[src/rtl/grain_keystream_gen.sv]
// grain_keystream_gen: Grain-style keystream generator with an 80-bit LFSR and
// a 24-bit NFSR. A controller loads the seeds, runs INIT_ROUNDS warm-up shifts
// with the keystream bit fed back, then packs the serial keystream into
// OUT_W-bit words on a valid/ready handshake.
// Optional feature macro: GRAIN_KS_ENCRYPT_EN adds pt_word/ct_word, where
// ct_word = ks_word ^ pt_word.
module grain_keystream_gen #(
  parameter int OUT_W       = 8,
  parameter int INIT_ROUNDS = 160
) (
  input  logic             Clk,
  input  logic             reset,
  input  logic             start,
  input  logic [79:0]      seed_l,
  input  logic [23:0]      seed_n,
  output logic             busy,
  output logic             init_done,
  output logic             seed_err,
  output logic             ks_valid,
  input  logic             ks_ready,
  output logic [OUT_W-1:0] ks_word,
  output logic [79:0]      X_l,
  output logic [23:0]      X_n
`ifdef GRAIN_KS_ENCRYPT_EN
  ,
  input  logic [OUT_W-1:0] pt_word,
  output logic [OUT_W-1:0] ct_word
`endif
);

  // CW must be able to hold the value OUT_W itself (a full word).
  localparam int CW = $clog2(OUT_W + 1);
  // The round counter needs at least one bit even when warm-up is disabled.
  localparam int RW = (INIT_ROUNDS < 1) ? 1 : $clog2(INIT_ROUNDS + 1);
  localparam logic [RW-1:0] RND_LAST = RW'((INIT_ROUNDS > 0) ? (INIT_ROUNDS - 1) : 0);
  localparam logic [RW-1:0] RND_ONE  = RW'(1);
  localparam logic [CW-1:0] CNT_FULL = CW'(OUT_W);
  localparam logic [CW-1:0] CNT_ONE  = CW'(1);

  typedef enum logic [1:0] {
    ST_IDLE = 2'd0,
    ST_INIT = 2'd1,
    ST_RUN  = 2'd2
  } state_t;

  state_t           state_r, state_nxt_s;
  logic             busy_r, init_done_r, seed_err_r;
  logic             busy_nxt_s, init_done_nxt_s, seed_err_nxt_s;
  logic [79:0]      l_r;
  logic [23:0]      n_r;
  logic [RW-1:0]    rnd_r;
  logic [CW-1:0]    cnt_r;
  logic             ks_valid_r;
  logic [OUT_W-1:0] ks_word_r;

  logic             seed_zero_s, load_s, reject_s, hold_s;
  logic             init_step_s, run_step_s;
  logic             fl_s, fn_s, h_s, z_s;
  logic             l_in_s, n_in_s;
  logic [CW-1:0]    idx_s, cnt_nxt_s;
  logic [OUT_W-1:0] word_nxt_s;

  assign busy      = busy_r;
  assign init_done = init_done_r;
  assign seed_err  = seed_err_r;
  assign ks_valid  = ks_valid_r;
  assign ks_word   = ks_word_r;
  assign X_l       = l_r;
  assign X_n       = n_r;

`ifdef GRAIN_KS_ENCRYPT_EN
  assign ct_word = ks_word_r ^ pt_word;
`else
  // Without the encrypt option only the raw keystream is exported.
`endif

  // Feedback taps, filter and keystream bit, all from the current state.
  always_comb begin
    fl_s = l_r[0] ^ l_r[13] ^ l_r[23] ^ l_r[38] ^ l_r[51] ^ l_r[62];
    fn_s = l_r[0] ^ n_r[0] ^ n_r[5] ^ (n_r[3] & n_r[9]) ^ (n_r[12] & n_r[17]);
    h_s  = l_r[0] ^ l_r[3] ^ n_r[0] ^ n_r[2] ^ (l_r[1] & l_r[2]) ^ (n_r[1] & l_r[5])
         ^ (n_r[3] & l_r[7]) ^ (l_r[8] & l_r[13] & n_r[5]);
    z_s  = h_s ^ n_r[0];
  end

  // Control qualifiers: start always wins, a zero LFSR seed is rejected.
  always_comb begin
    seed_zero_s = (seed_l == 80'd0);
    load_s      = start & ~seed_zero_s;
    reject_s    = start & seed_zero_s;
    hold_s      = ks_valid_r & ~ks_ready;
    init_step_s = ~start & (state_r == ST_INIT);
    run_step_s  = ~start & (state_r == ST_RUN) & ~hold_s;
  end

  // Bits entering the register MSBs: warm-up mixes z back in.
  always_comb begin
    if (init_step_s) begin
      l_in_s = fl_s ^ z_s;
      n_in_s = fn_s ^ z_s;
    end else begin
      l_in_s = fl_s;
      n_in_s = fn_s;
    end
  end

  // Packer: an accepted word restarts packing at bit 0 on the same edge.
  always_comb begin
    if (ks_valid_r) begin
      idx_s = {CW{1'b0}};
    end else begin
      idx_s = cnt_r;
    end
    cnt_nxt_s  = idx_s + CNT_ONE;
    word_nxt_s = ks_word_r;
    for (int i = 0; i < OUT_W; i++) begin
      if (CW'(i) == idx_s) begin
        word_nxt_s[i] = z_s;
      end else begin
        word_nxt_s[i] = ks_word_r[i];
      end
    end
  end

  // FSM next-state logic.
  always_comb begin
    state_nxt_s = state_r;
    if (load_s) begin
      state_nxt_s = (INIT_ROUNDS == 0) ? ST_RUN : ST_INIT;
    end else if (reject_s) begin
      state_nxt_s = ST_IDLE;
    end else begin
      case (state_r)
        ST_IDLE: state_nxt_s = ST_IDLE;
        ST_INIT: begin
          if (rnd_r == RND_LAST) begin
            state_nxt_s = ST_RUN;
          end else begin
            state_nxt_s = ST_INIT;
          end
        end
        ST_RUN:  state_nxt_s = ST_RUN;
        default: state_nxt_s = ST_IDLE;
      endcase
    end
  end

  // FSM output decode, taken from the next state so the flops track it.
  always_comb begin
    seed_err_nxt_s = reject_s;
    case (state_nxt_s)
      ST_INIT: begin
        busy_nxt_s      = 1'b1;
        init_done_nxt_s = 1'b0;
      end
      ST_RUN: begin
        busy_nxt_s      = 1'b1;
        init_done_nxt_s = 1'b1;
      end
      default: begin
        busy_nxt_s      = 1'b0;
        init_done_nxt_s = 1'b0;
      end
    endcase
  end

  // FSM state register and registered status outputs.
  always_ff @(posedge Clk or posedge reset) begin
    if (reset) begin
      state_r     <= ST_IDLE;
      busy_r      <= 1'b0;
      init_done_r <= 1'b0;
      seed_err_r  <= 1'b0;
    end else begin
      state_r     <= state_nxt_s;
      busy_r      <= busy_nxt_s;
      init_done_r <= init_done_nxt_s;
      seed_err_r  <= seed_err_nxt_s;
    end
  end

  // Datapath: load, warm-up shifts, run shifts with packing, or hold.
  always_ff @(posedge Clk or posedge reset) begin
    if (reset) begin
      l_r        <= 80'd0;
      n_r        <= 24'd0;
      rnd_r      <= {RW{1'b0}};
      cnt_r      <= {CW{1'b0}};
      ks_valid_r <= 1'b0;
      ks_word_r  <= {OUT_W{1'b0}};
    end else if (load_s) begin
      l_r        <= seed_l;
      n_r        <= seed_n;
      rnd_r      <= {RW{1'b0}};
      cnt_r      <= {CW{1'b0}};
      ks_valid_r <= 1'b0;
    end else if (reject_s) begin
      ks_valid_r <= 1'b0;
    end else if (init_step_s) begin
      l_r   <= {l_in_s, l_r[79:1]};
      n_r   <= {n_in_s, n_r[23:1]};
      rnd_r <= rnd_r + RND_ONE;
    end else if (run_step_s) begin
      l_r        <= {l_in_s, l_r[79:1]};
      n_r        <= {n_in_s, n_r[23:1]};
      ks_word_r  <= word_nxt_s;
      cnt_r      <= cnt_nxt_s;
      ks_valid_r <= (cnt_nxt_s == CNT_FULL);
    end else begin
      l_r <= l_r;
    end
  end

endmodule

[config.mk]
export PLATFORM = asap7
export DESIGN_NAME = grain_keystream_gen
export DESIGN_NICKNAME = d
export VERILOG_FILES = /design/src/rtl/grain_keystream_gen.sv
export SDC_FILE = /design/constraint.sdc
export NUM_CORES = 1
export LEC_CHECK = 0
export BUFFER_PORTS_ARGS = -buffer_cell BUFx4_ASAP7_75t_R
export CELL_PAD_IN_SITES_DETAIL_PLACEMENT = 1
export CELL_PAD_IN_SITES_GLOBAL_PLACEMENT = 1
export CORE_UTILIZATION = 42
export CORNER = BC
export CTS_CLUSTER_SIZE = 25
export DETAILED_ROUTE_END_ITERATION = 8
export GPL_ROUTABILITY_DRIVEN = 0
export HOLD_SLACK_MARGIN = 2.0
export PLACE_DENSITY = 0.93
export SYNTH_ARGS = -nofsm -noshare
export SYNTH_HDL_FRONTEND = slang
export SYNTH_SLANG_ARGS = --single-unit
[constraint.sdc]
# times in ps, capacitances in fF
create_clock -name Clk -period 320 [get_ports Clk]
set_input_delay 48 -clock Clk [delete_from_list [all_inputs] [get_ports Clk]]
set_output_delay 48 -clock Clk [all_outputs]
set_load 5 [all_outputs]
* After elaboration in Yosys (flattened, before gate mapping) *
Index checks and enable logic that the tools add are counted.

storage, ports and cells
  logic and storage cells = 121
  flip-flop bits (word level) = 130
  output and inout bits = 116
  bits of input ports = 108

cells by class
  add/sub/neg operators = 2
  reduce and logical (&&, ||, !) cells = 19
  equality and inequality tests = 16
  bitwise gates (word level) = 39
  multiplexer cells = 28

operators by type and width
  kind                                                  count
  two-way mux 80 bit                                    4
  two-way mux 24 bit                                    4
  logical NOT 80 bit                                    1
  AND reduction 5 bit                                   8
  two-way mux 8 bit                                     3
  two-way mux 4 bit                                     5
  bitwise XOR 1 bit                                     19
  equality test 3 x 4 -> 1 bit (first input constant)   4
  bitwise AND 1 bit                                     13
  adder 8 x 1 -> 8 bit (second input constant)          1
  equality test 2 x 4 -> 1 bit (first input constant)   2
  equality test 8 bit (second input constant)           1
  two-way mux 1 bit                                     8
  inverter 1 bit                                        7
  two-way mux 2 bit                                     3
  AND reduction 2 bit                                   3
  nonzero test 3 bit                                    2
  adder 4 x 1 -> 4 bit (second input constant)          1
  equality test 1 x 4 -> 1 bit (first input constant)   1
  equality test 2 x 1 -> 1 bit (second input constant)  2
  equality test 2 bit (second input constant)           2
  equality test 4 bit (second input constant)           1
  logical NOT 4 bit                                     1
  one-hot mux 2 bit (2 select lines)                    1
  6 further kinds                                       7

* Logic depth before layout (Yosys ltp) *
Gate-level depths: netlist (run 1).

  word-level depth = 14
  gate-level depth with buffers = 9
  gate-level depth less buffers = 7

* Worst setup path after synthesis (run 1) *
Ideal clock, no wire load.

  path kind = input port to flip-flop
  start point = input port seed_l[37]
  end point = register l_r[0], in the netlist X_l[0]
  setup time = 14.6 ps
  path slack = 50.9 ps
  path buffers = 2
  required time = 305.4 ps
  stages = 9
  data arrival time = 254.4 ps
  cell sequence = OR4x1 OR5x1 OR4x1 OR4x2 OAI21x1 BUFx6f BUFx6f OA211x2 AO21x2

between the ends
  cells in the longest elaborated chain, start to end = 5
  elaborated cells between the ends (all ways) = 8
  classes of those cells = eq/ne (1); mux (1); bitwise (3); reduce/logical (3)

RTL lines
  what                                                                                   line  text
  start: declaration                                                                     14    input logic [79:0] seed_l,
  logical NOT 80 bit *                                                                   88    seed_zero_s = (seed_l == 80'd0);
  inverter 1 bit                                                                         89    load_s = start & ~seed_zero_s;
  bitwise AND 1 bit                                                                      89
  inequality test 2 x 1 -> 1 bit (no source line) or nonzero test 3 bit (tied branches)  n/a
  AND reduction 2 bit (no source line)                                                   n/a
  end signal: assignment                                                                 192   l_r <= seed_l;
  end signal: assignment                                                                 200   l_r <= {l_in_s, l_r[79:1]};
  end signal: assignment                                                                 204   l_r <= {l_in_s, l_r[79:1]};
  end: declaration                                                                       49    logic [79:0] l_r;

Mark *: on every way between the ends. The rest lies on a longest branch, timed or not.
A chain may end at the register's enable or synchronous reset.

==> qor.txt, run 1 <==
outcome: finished, final reports clean
Post-CTS Setup Bufs: 0
area of the multi-input gates: 45.04 um^2
fin crit period: 278.5 ps
Antenna Nets Post-Route: 0
clk root buf: BUFx4
Pint: 1.361 mW
Port Buffers: 223
Num CTS Buffers: 17
Synth Warn #: 1
Die Area: 316.3 um^2
die height: 17.78 um
final design utilization: 0.5684
first-pass GRT wire length: 4650 um
Vias: 9123
Max clock buf depth: 2
Pwr Total: 1.953 mW
post-synthesis register bit count: 129
Die Span X: 17.78 um
VDD IR max: 0.004188 V
Slew @ Worst Pin: 164.4 ps
drt first-iter violations: 206
Yosys cell types: 28
Overflow after GRT: 0
DRC violation count after routing: 0
Area Growth Syn to Fin: 33.66%
largest fanout on the critical path: 70
RSZ-0062 raised after global routing: false
critical path arrival: 325 ps
Register Area: 48.90 um^2
FP Rows: 58
Crit Path Category: register to register
Core Region: 246.1 um^2
Switch Pwr: 0.5925 mW
Initial Utilization: 0.4252
CTS tree: done
# IOs: 224
All-Layer GR Usage: 0.1154
Post-CTS Hold Fix Bufs: 1
reg2reg start: init_done$_DFF_PP0_
HP Class: primary input to register
reg2reg path depth: 7
clock-pin slew on the worst setup and hold paths: 12 ps
Net Sw Frac: 0.3033
largest net degree at the start of global routing: 88
Final nets: 1200
main flop type after synthesis: DFFASRHQNx1
Slew headroom: 0.4864
Pleak: 71.07 nW
synthesized area per cell: 0.1377 um^2
R2R Setup Slk: 41 ps
Worst Setup EP: X_l[4]$_DFFE_PP0P_
combinational cell fraction of total power: 0.319
Filler Cell Count: 1767
GR Util M3: 0.2274
Synth Instances: 760
Synth Cell Area: 104.6 um^2
Pre-Repair DR Iteration Count: 3
fraction of layout cells with a size suffix above 1: 0.4308
WHS: 4.374 ps
grt M4 use: 0.04607
Worst Setup SP: init_done$_DFF_PP0_
dpl hpwl: 2305 um
# H-tree levels: 4
CP Capture Type: register
vias per cell: 7.472
gr busiest metal: M2
clock power share: 0.395
worst path required time: 366 ps
asr flop ratio synth: 1.000
Worst-Skew Late Latency: 62 ps
wire per inst: 2.527 um
number of global-route vias before repair: 8509
final period utilization: 0.8704
maxcap violations: 0
setup tns final: 0 ps
GRT M2 Usage: 0.2623
number of antenna repair diodes: 0
Reg power frac: 0.286
Final Hold Viols: 0
number of gates resized after cts: 0
P per Cell Area: 13970 nW/um^2
final setup violation count: 0
FMAX: 3590 MHz
fin. max-slew vios: 0
clk_skew: 3.936 ps
CP Launch Type: register
CTS Sinks: 129
drt total wl: 3085 um
post-synthesis sequential area ratio: 0.4673
RR Endpoint: X_l[4]$_DFFE_PP0P_
cell usage after synthesis, drive strengths merged, types with 2 or more instances:
cell type    n  area [um^2]
OA21        12        1.225
NOR2         8       0.6998
OR3         14        1.225
OAI21        4       0.4666
AND3        15        1.312
AND4         2       0.2041
OR5         10        1.166
AO21       214        19.45
XNOR2       17        2.726
DFFASRHQN  129        48.90
OR2          3       0.2624
INV        126        5.511
XOR2         2       0.3208
AO221        3       0.4374
AND2         5       0.4374
NAND2       12        1.050
OA211      103        12.01
OR4         15        1.545
BUF         62        5.220
worst max-delay path, stage by stage (launching register included):
cell and delay, ps:
DFFASRHQNx1 40, INVx1 15, AND3x1 34, OAI21x1 34, NAND2x2 23, BUFx6f 26, OA211x2 36, AO21x2 13
final cells by class:
cell class | instances | area share
repair buffers | 247 | 0.1805
inverters | 126 | 0.03961
clock inverters | 3 | 0.001876
multi-input cells | 442 | 0.3220
clock buffers | 29 | 0.04180
tie cells | 129 | 0.04034
flip-flops and latches | 129 | 0.3496
well taps | 116 | 0.02418
power groups by stage:
stage                     sequential, mW  clock [mW]  combinational, mW
after floorplan                    0.569           0              0.427
after global placement             0.567           0              0.614
after detailed placement           0.569           0              0.619
after CTS                          0.560       0.773              0.622
after global routing               0.562       0.794              0.644
final                              0.560       0.771              0.623
logic make-up (layout without fill, tap and decap cells):
group	Yosys count	in the layout	synth area share
buffers and inverters	188	405	0.1025
flip-flops	129	129	0.4673
XOR/XNOR	19	19	0.02912
other	1	129	0.0004180
AO/OA/AOI/OAI	338	338	0.3235
AND/OR/NAND/NOR	85	85	0.07705
per-layer routing:
layer	vias to the layer above	routed length, um	share of wire
M6	0	0	0
M4	131	384	0.12
M3	738	1484	0.48
M1	3181	-	-
M2	5071	1107	0.36
M7	-	0	0
M5	2	109	0.035
worst min path at each step:
stage	startpoint	to	slack (ps)	cells after the start
after floorplan	start	ks_valid$_DFFE_PP0P_	44	1
after global placement	rnd_r[1]$_DFFE_PP0P_	rnd_r[1]$_DFFE_PP0P_	48	2
after detailed placement	ks_word[1]$_DFFE_PP0P_	ks_word[1]$_DFFE_PP0P_	50	2
after CTS	seed_l[40]	X_l[40]$_DFFE_PP0P_	3	2
after global routing	seed_l[20]	X_l[20]$_DFFE_PP0P_	2	2
final	seed_l[34]	X_l[34]$_DFFE_PP0P_	4	2
cell usage in the layout (no fill, tap or decap), types with 2 or more instances in the layout:
cell type | synthesis | final
AND2x2 | 5 | 5
AND3x1 | 15 | 15
AND4x1 | 2 | 2
AO21x1 | 164 | 164
AO21x2 | 50 | 50
AO221x1 | 3 | 3
BUFx10 | 0 | 16
BUFx12 | 0 | 10
BUFx2 | 48 | 7
BUFx3 | 4 | 11
BUFx4 | 0 | 224
BUFx6f | 7 | 8
DFFASRHQNx1 | 129 | 129
INVx1 | 126 | 125
INVx4 | 0 | 3
NAND2x1 | 12 | 11
NOR2x1 | 8 | 8
OA211x2 | 103 | 103
OA21x2 | 12 | 12
OAI21x1 | 4 | 4
OR2x2 | 3 | 3
OR3x1 | 14 | 13
OR4x1 | 14 | 14
OR5x1 | 10 | 10
TIEHIx1 | 1 | 129
XNOR2x2 | 17 | 17
XOR2x2 | 2 | 2
flip-flops by register name, indices dropped and copies added, names as in the netlist:
signal,cells
X_l,80
X_n,24
ks_word,8
rnd_r,8
cnt_r,4
busy,1
init_done,1
ks_valid,1
seed_err,1
state_r,1
per-stage QoR:
stage / setup slack (ps) / instance area (um^2) / std cells
global placement: 20.07 / 133.4 / 1184
finish: 41.48 / 139.9 / 1221
detailed placement: 17.16 / 133.4 / 1184
CTS: 70.32 / 139.6 / 1217
floorplan: 31.98 / 110.2 / 888
global route: 42.89 / 139.9 / 1221
No activity file was read; power rests on OpenSTA's default activity.
==> inputs of run 2 (changes only) <==
Settings changed: PLACE_DENSITY 0.93 to 0.91, RECOVER_POWER from default to 100, REMOVE_ABC_BUFFERS from default to 1.
==> run 2 against run 1 <==
Compared with the run above:
- final area fell by 0.83%
- clock skew rose by 0.68 ps
- the flow now finishes with violations (max-capacitance violations, max-slew violations)
- largest cell class unchanged
- utilization fell by 0.47 points
- via count fell by 2.3%
- count of clock-buffer cells in the layout fell by 7
==> qor.txt, run 2 (same netlist as run 1, synthesis figures left out) <==
outcome: finished, violations left
failing checks: max-capacitance violations, max-slew violations
vias per cell: 7.305 (-2.2%)
CP Launch Type: register
most frequent cells in the layout: BUFx4, AO21x1, DFFASRHQNx1, TIEHIx1, INVx1
maxcap violations: 1 (+1)
drt first-iter violations: 232 (+13%)
Max clock buf depth: 2 (unchanged)
FP Rows: 58 (unchanged)
Post-CTS Setup Bufs: 0 (unchanged)
delay-heaviest family, CP: buffers and inverters
commonest non-fill, non-tap cell in the layout: BUFx4
Hold Path Cell Cnt: 2 (unchanged)
number of antenna repair diodes: 0 (unchanged)
reg2reg path depth: 7 (unchanged)
Pwr Total: 1.856 mW (-5.0%)
Crit Path Category: register to register
Port Buffers: 223 (unchanged)
Place WS: 15.60 ps (-1.561 ps)
die height: 17.78 um (unchanged)
Filler Cell Count: 1767 (unchanged)
fin crit period: 282.4 ps (+3.879 ps)
Pre-Repair DR Iteration Count: 4 (+1)
Critical Path, Cell by Cell: INVx1, OR3x1, BUFx3, INVx1, AND2x2, XNOR2x2, AO221x1
slowest stage delay, CP: 78 ps (+38 ps)
Worst path slowest cell: BUFx3
final period utilization: 0.8825 (+0.01212)
Slew headroom: -0.2872 (-0.7736)
CP Capture Type: register
CTS Sinks: 129 (unchanged)
WL M4: 287 um (-25%)
final design utilization: 0.5636 (-0.004740)
Num CTS Buffers: 17 (unchanged)
number of global-route vias before repair: 8581 (+0.85%)
Area Growth Syn to Fin: 32.55%
clock-pin slew on the worst setup and hold paths: 13 ps (about the same)
Slew @ Worst Pin: 411.9 ps (+247.6 ps)
drt total wl: 2970 um (-3.7%)
All-Layer GR Usage: 0.1114 (-0.004025)
WP buf/inv: 3 (+1)
RSZ-0062 raised after global routing: false
Die Area: 316.3 um^2 (unchanged)
P per Cell Area: 13380 nW/um^2 (-4.2%)
final setup violation count: 0 (unchanged)
gr busiest metal: M2
Worst-Skew Late Latency: 62 ps (about the same)
GRT M2 Usage: 0.2501 (-0.01218)
Final nets: 1199 (-0.083%)
# H-tree levels: 4 (unchanged)
wl on M2: 1049 um (-5.2%)
Overflow after GRT: 0 (unchanged)
HP Class: primary input to register
dpl hpwl: 2144 um (-7.0%)
Post-CTS Hold Fix Bufs: 0 (-1)
total stage count of the critical path: 7 (unchanged)
Vias: 8912 (-2.3%)
GR Util M3: 0.2293 (+0.001967)
DRC violation count after routing: 0 (unchanged)
Final Hold Viols: 0 (unchanged)
CTS tree: done
Core Region: 246.1 um^2 (unchanged)
fin. max-slew vios: 63 (+63)
FMAX: 3541 MHz (-1.4%)
critical path arrival: 328 ps (+3 ps)
# IOs: 224 (unchanged)
WHS: 5.023 ps (+0.6491 ps)
Pleak: 69.74 nW (-1.9%)
grt M4 use: 0.03262 (-0.01344)
number of gates resized after cts: 0 (unchanged)
number of flip-flops under the largest register name: 80 (unchanged)
Initial Utilization: 0.4252 (unchanged)
wire per inst: 2.434 um (-3.6%)
Die Span X: 17.78 um (unchanged)
largest net degree at the start of global routing: 107 (+22%)
Antenna Nets Post-Route: 0 (unchanged)
cell mode on critical path: INVx1
clk root buf: BUFx4
wire length on M3: 1490 um (+0.40%)
clk_skew: 4.613 ps (+0.6765 ps)
largest fanout on the critical path: 106 (+51%)
VDD IR max: 0.004798 V (+15%)
first-pass GRT wire length: 4565 um (-1.8%)
fraction of layout cells with a size suffix above 1: 0.4275 (-0.003233)
worst path required time: 366 ps (about the same)
final worst slack: 37.61 ps (-3.879 ps)
run 2: power breakdown:
group / total [mW] / switching [mW] / internal, mW
Sequential: 0.560 / 0.0252 / 0.535
Clock: 0.678 / 0.274 / 0.403
Combinational: 0.618 / 0.307 / 0.310
Total: 1.86 / 0.607 / 1.25
run 2: per-stage QoR:
stage                     instance area, um^2  std cells  TNS, ps
after floorplan                         105.0        826   -31663
after global placement                  132.9       1177        0
after detailed placement                132.9       1177        0
after CTS                               138.2       1209        0
after global routing                    138.7       1220        0
final                                   138.7       1220        0
run 2: worst reg2reg max path: cells and delay by family, from the launching register on:
kind | cells | stage delay, ps
flops | 1 | 40
compound gates | 1 | 18
simple gates | 2 | 54
xor+xnor | 1 | 21
buf+inv | 3 | 134
run 2: cell type report:
class | instances | area, um^2 | share of cell area
Clock buffer | 22 | 4.418 | 0.03185
Clock inverter | 10 | 0.8602 | 0.006202
Inverter | 126 | 5.511 | 0.03973
Multi-Input combinational cell | 442 | 45.01 | 0.3245
Sequential cell | 129 | 48.90 | 0.3526
Tap cell | 116 | 3.383 | 0.02439
Tie cell | 129 | 5.642 | 0.04068
Timing Repair Buffer | 246 | 24.98 | 0.1801
run 2: metal layers:
metal / vias up / part of all wire
M2: 4897 / 0.35
M7: - / 0
M4: 161 / 0.097
M6: 0 / 0
M1: 3179 / -
M3: 675 / 0.50
M5: 0 / 0.048
run 2: worst paths after layout:
kind                                       from                    to  slack [ps]
setup / recovery            init_done$_DFF_PP0_   X_l[79]$_DFFE_PP0P_          38
hold / removal                       seed_l[45]   X_l[45]$_DFFE_PP0P_           5
setup reg to reg            init_done$_DFF_PP0_   X_l[79]$_DFFE_PP0P_          38
hold reg to reg            rnd_r[1]$_DFFE_PP0P_  rnd_r[1]$_DFFE_PP0P_          49
max in group asynchronous                 reset   X_l[39]$_DFFE_PP0P_          74
min in group asynchronous                 reset   X_n[20]$_DFFE_PP0P_          85
==> inputs of run 3 (changes only) <==
Settings changed: CORE_ASPECT_RATIO from default to 1.4.
==> run 3 against run 2 <==
Compared with the run above:
- the run still ends with max-capacitance violations, max-slew violations unresolved
- clock skew decreased by 1.2 ps
- maximum frequency fell by 11%
- highest routed layer unchanged
- critical endpoint is now X_l[72]$_DFFE_PP0P_
- via count rose by 0.55%
==> qor.txt, run 3 (same netlist as run 1, synthesis figures left out) <==
final setup violation count: 0 (unchanged)
reg2reg start: init_done$_DFF_PP0_
dpl hpwl: 2226 um (+3.8%)
Reg power frac: 0.307 (+0.005)
Antenna Nets Post-Route: 0 (unchanged)
Hold Path Cell Cnt: 2 (unchanged)
All-Layer GR Usage: 0.1153 (+0.003910)
Core Region: 243.9 um^2 (-0.89%)
die height: 20.68 um (+16%)
final design utilization: 0.5742 (+0.01055)
# IOs: 224 (unchanged)
Worst-Skew Late Latency: 62 ps (about the same)
fin cells: 1256 (+3.0%)
number of antenna repair diodes: 0 (unchanged)
number of flip-flops under the largest register name: 80 (unchanged)
grt M4 use: 0.03327 (+0.0006497)
combinational cell fraction of total power: 0.344 (+0.011)
Initial Utilization: 0.4290 (+0.003813)
largest fanout on the critical path: 107 (+0.94%)
FMAX: 3141 MHz (-11%)
commonest non-fill, non-tap cell in the layout: BUFx4
outcome: finished, violations left
final period utilization: 0.9948 (+0.1123)
worst path required time: 377 ps (+11 ps)
Overflow after GRT: 0 (unchanged)
Hold Crit Endpoint: X_l[36]$_DFFE_PP0P_
wire length on M3: 1579 um (+6.0%)
P per Cell Area: 13000 nW/um^2 (-2.8%)
Register Area: 48.90 um^2 (unchanged)
fin crit period: 318.3 ps (+35.95 ps)
Max clock buf depth: 2 (unchanged)
clock-pin slew on the worst setup and hold paths: 11 ps (-2 ps)
clk root buf: BUFx4
drt total wl: 3050 um (+2.7%)
DRC violation count after routing: 0 (unchanged)
critical path arrival: 375 ps (+47 ps)
area of the multi-input gates: 44.95 um^2 (-0.13%)
clk_skew: 3.406 ps (-1.207 ps)
Slew @ Worst Pin: 337.3 ps (-74.60 ps)
wire per inst: 2.428 um (-0.25%)
Final Hold Viols: 0 (unchanged)
cell area after layout: 140.0 um^2 (+0.97%)
number of gates resized after cts: 0 (unchanged)
fin. max-slew vios: 39 (-38%)
Filler Cell Count: 1803 (+2.0%)
CTS Sinks: 129 (unchanged)
Pint: 1.229 mW (-1.5%)
Slew headroom: -0.05412 (+0.2331)
HP Class: primary input to register
WL M4: 293 um (+2.1%)
CTS tree: done
Pre-Repair DR Iteration Count: 4 (unchanged)
GRT M2 Usage: 0.2390 (-0.01118)
most frequent cells in the layout: BUFx4, AO21x1, DFFASRHQNx1, TIEHIx1, INVx1
first-pass GRT wire length: 4599 um (+0.74%)
Pleak: 69.74 nW (about the same)
vias per cell: 7.135 (-2.3%)
number of global-route vias before repair: 8538 (-0.50%)
Die Area: 317.2 um^2 (+0.28%)
gr busiest metal: M3
maxcap violations: 1 (unchanged)
Pwr Total: 1.821 mW (-1.9%)
Port Buffers: 223 (unchanged)
Post-Place Cell Area: 134.0 um^2 (+0.83%)
CP Capture Type: register
wl on M2: 979 um (-6.7%)
Num CTS Buffers: 17 (unchanged)
RR Endpoint: X_l[72]$_DFFE_PP0P_
Final nets: 1215 (+1.3%)
Die Span X: 15.34 um (-14%)
reg2reg path depth: 7 (unchanged)
GR Util M3: 0.2407 (+0.01137)
FP Rows: 68 (+17%)
Net Sw Frac: 0.3249 (-0.002252)
largest net degree at the start of global routing: 108 (+0.93%)
Crit Path Category: register to register
clock power share: 0.349 (-0.016)
Area Growth Syn to Fin: 33.83%
CP Launch Type: register
fraction of layout cells with a size suffix above 1: 0.4348 (+0.007285)
Switch Pwr: 0.5917 mW (-2.5%)
drt first-iter violations: 325 (+40%)
WHS: 4.822 ps (-0.2017 ps)
dpl cells: 1201 (+2.0%)
R2R Setup Slk: 2 ps (-36 ps)
Vias: 8961 (+0.55%)
RSZ-0062 raised after global routing: false
failing checks: max-capacitance violations, max-slew violations
VDD IR max: 0.004299 V (-10%)
# H-tree levels: 4 (unchanged)
worst hold start: seed_l[36]
[run 3: cell types whose count changed in the layout (fill, tap and decap cells not counted), sizes merged]
cell	change
BUF	+18
INV	-2
[run 3: worst max-delay path, cell delays in order, from the launching register on]
cell and delay (ps):
DFFASRHQNx1 39, INVx1 16, AND3x1 33, OAI21x1 18, BUFx4f 45, AO21x1 45
OA211x2 26, AO21x2 18
[run 3: repair_timing]
| item | CTS | global route |
|---|---|---|
| hold buffers | 1 | 22 |
| endpoints found under the hold margin | 1 | 22 |
| setup buffers | 0 | 0 |
[run 3: how the worst max path moves through the flow]
stage	endpoint	slack, ps	startpoint
final	X_l[72]$_DFFE_PP0P_	2	init_done$_DFF_PP0_
after global routing	X_n[5]$_DFFE_PP0P_	40	init_done$_DFF_PP0_
after CTS	X_n[3]$_DFFE_PP0P_	72	init_done$_DFF_PP0_
after detailed placement	X_l[68]$_DFFE_PP0P_	16	seed_l[11]
after global placement	X_n[15]$_DFFE_PP0P_	19	seed_l[11]
after floorplan	X_l[79]$_DFFE_PP0P_	-318	init_done$_DFF_PP0_
[run 3: per-stage QoR]
stage	worst slack, ps	setup TNS, ps
global route	39.90	0
CTS	71.54	0
finish	1.653	0
detailed placement	15.84	0
floorplan	-318.3	-31663
global placement	18.83	0
[run 3: cell type report]
| class | instances | area share |
|---|---|---|
| Clock buffer | 24 | 0.03071 |
| Clock inverter | 8 | 0.004477 |
| Inverter | 126 | 0.03935 |
| Multi-Input combinational cell | 442 | 0.3210 |
| Sequential cell | 129 | 0.3492 |
| Tap cell | 136 | 0.02832 |
| Tie cell | 129 | 0.04029 |
| Timing Repair Buffer | 262 | 0.1867 |
[run 3: power by group through the flow]
stage                     Clock (mW)  Sequential, mW  Combinational [mW]
after floorplan                    0           0.569               0.423
after global placement             0           0.568               0.613
after detailed placement           0           0.569               0.618
after CTS                      0.640           0.560               0.621
after global routing           0.660           0.562               0.647
final                          0.635           0.560               0.626
[run 3: routing by layer]
metal / vias to the layer above / part of all wire
M1: 3211 / -
M2: 4937 / 0.32
M3: 643 / 0.52
M4: 170 / 0.096
M5: 0 / 0.065
M6: 0 / 0
M7: - / 0
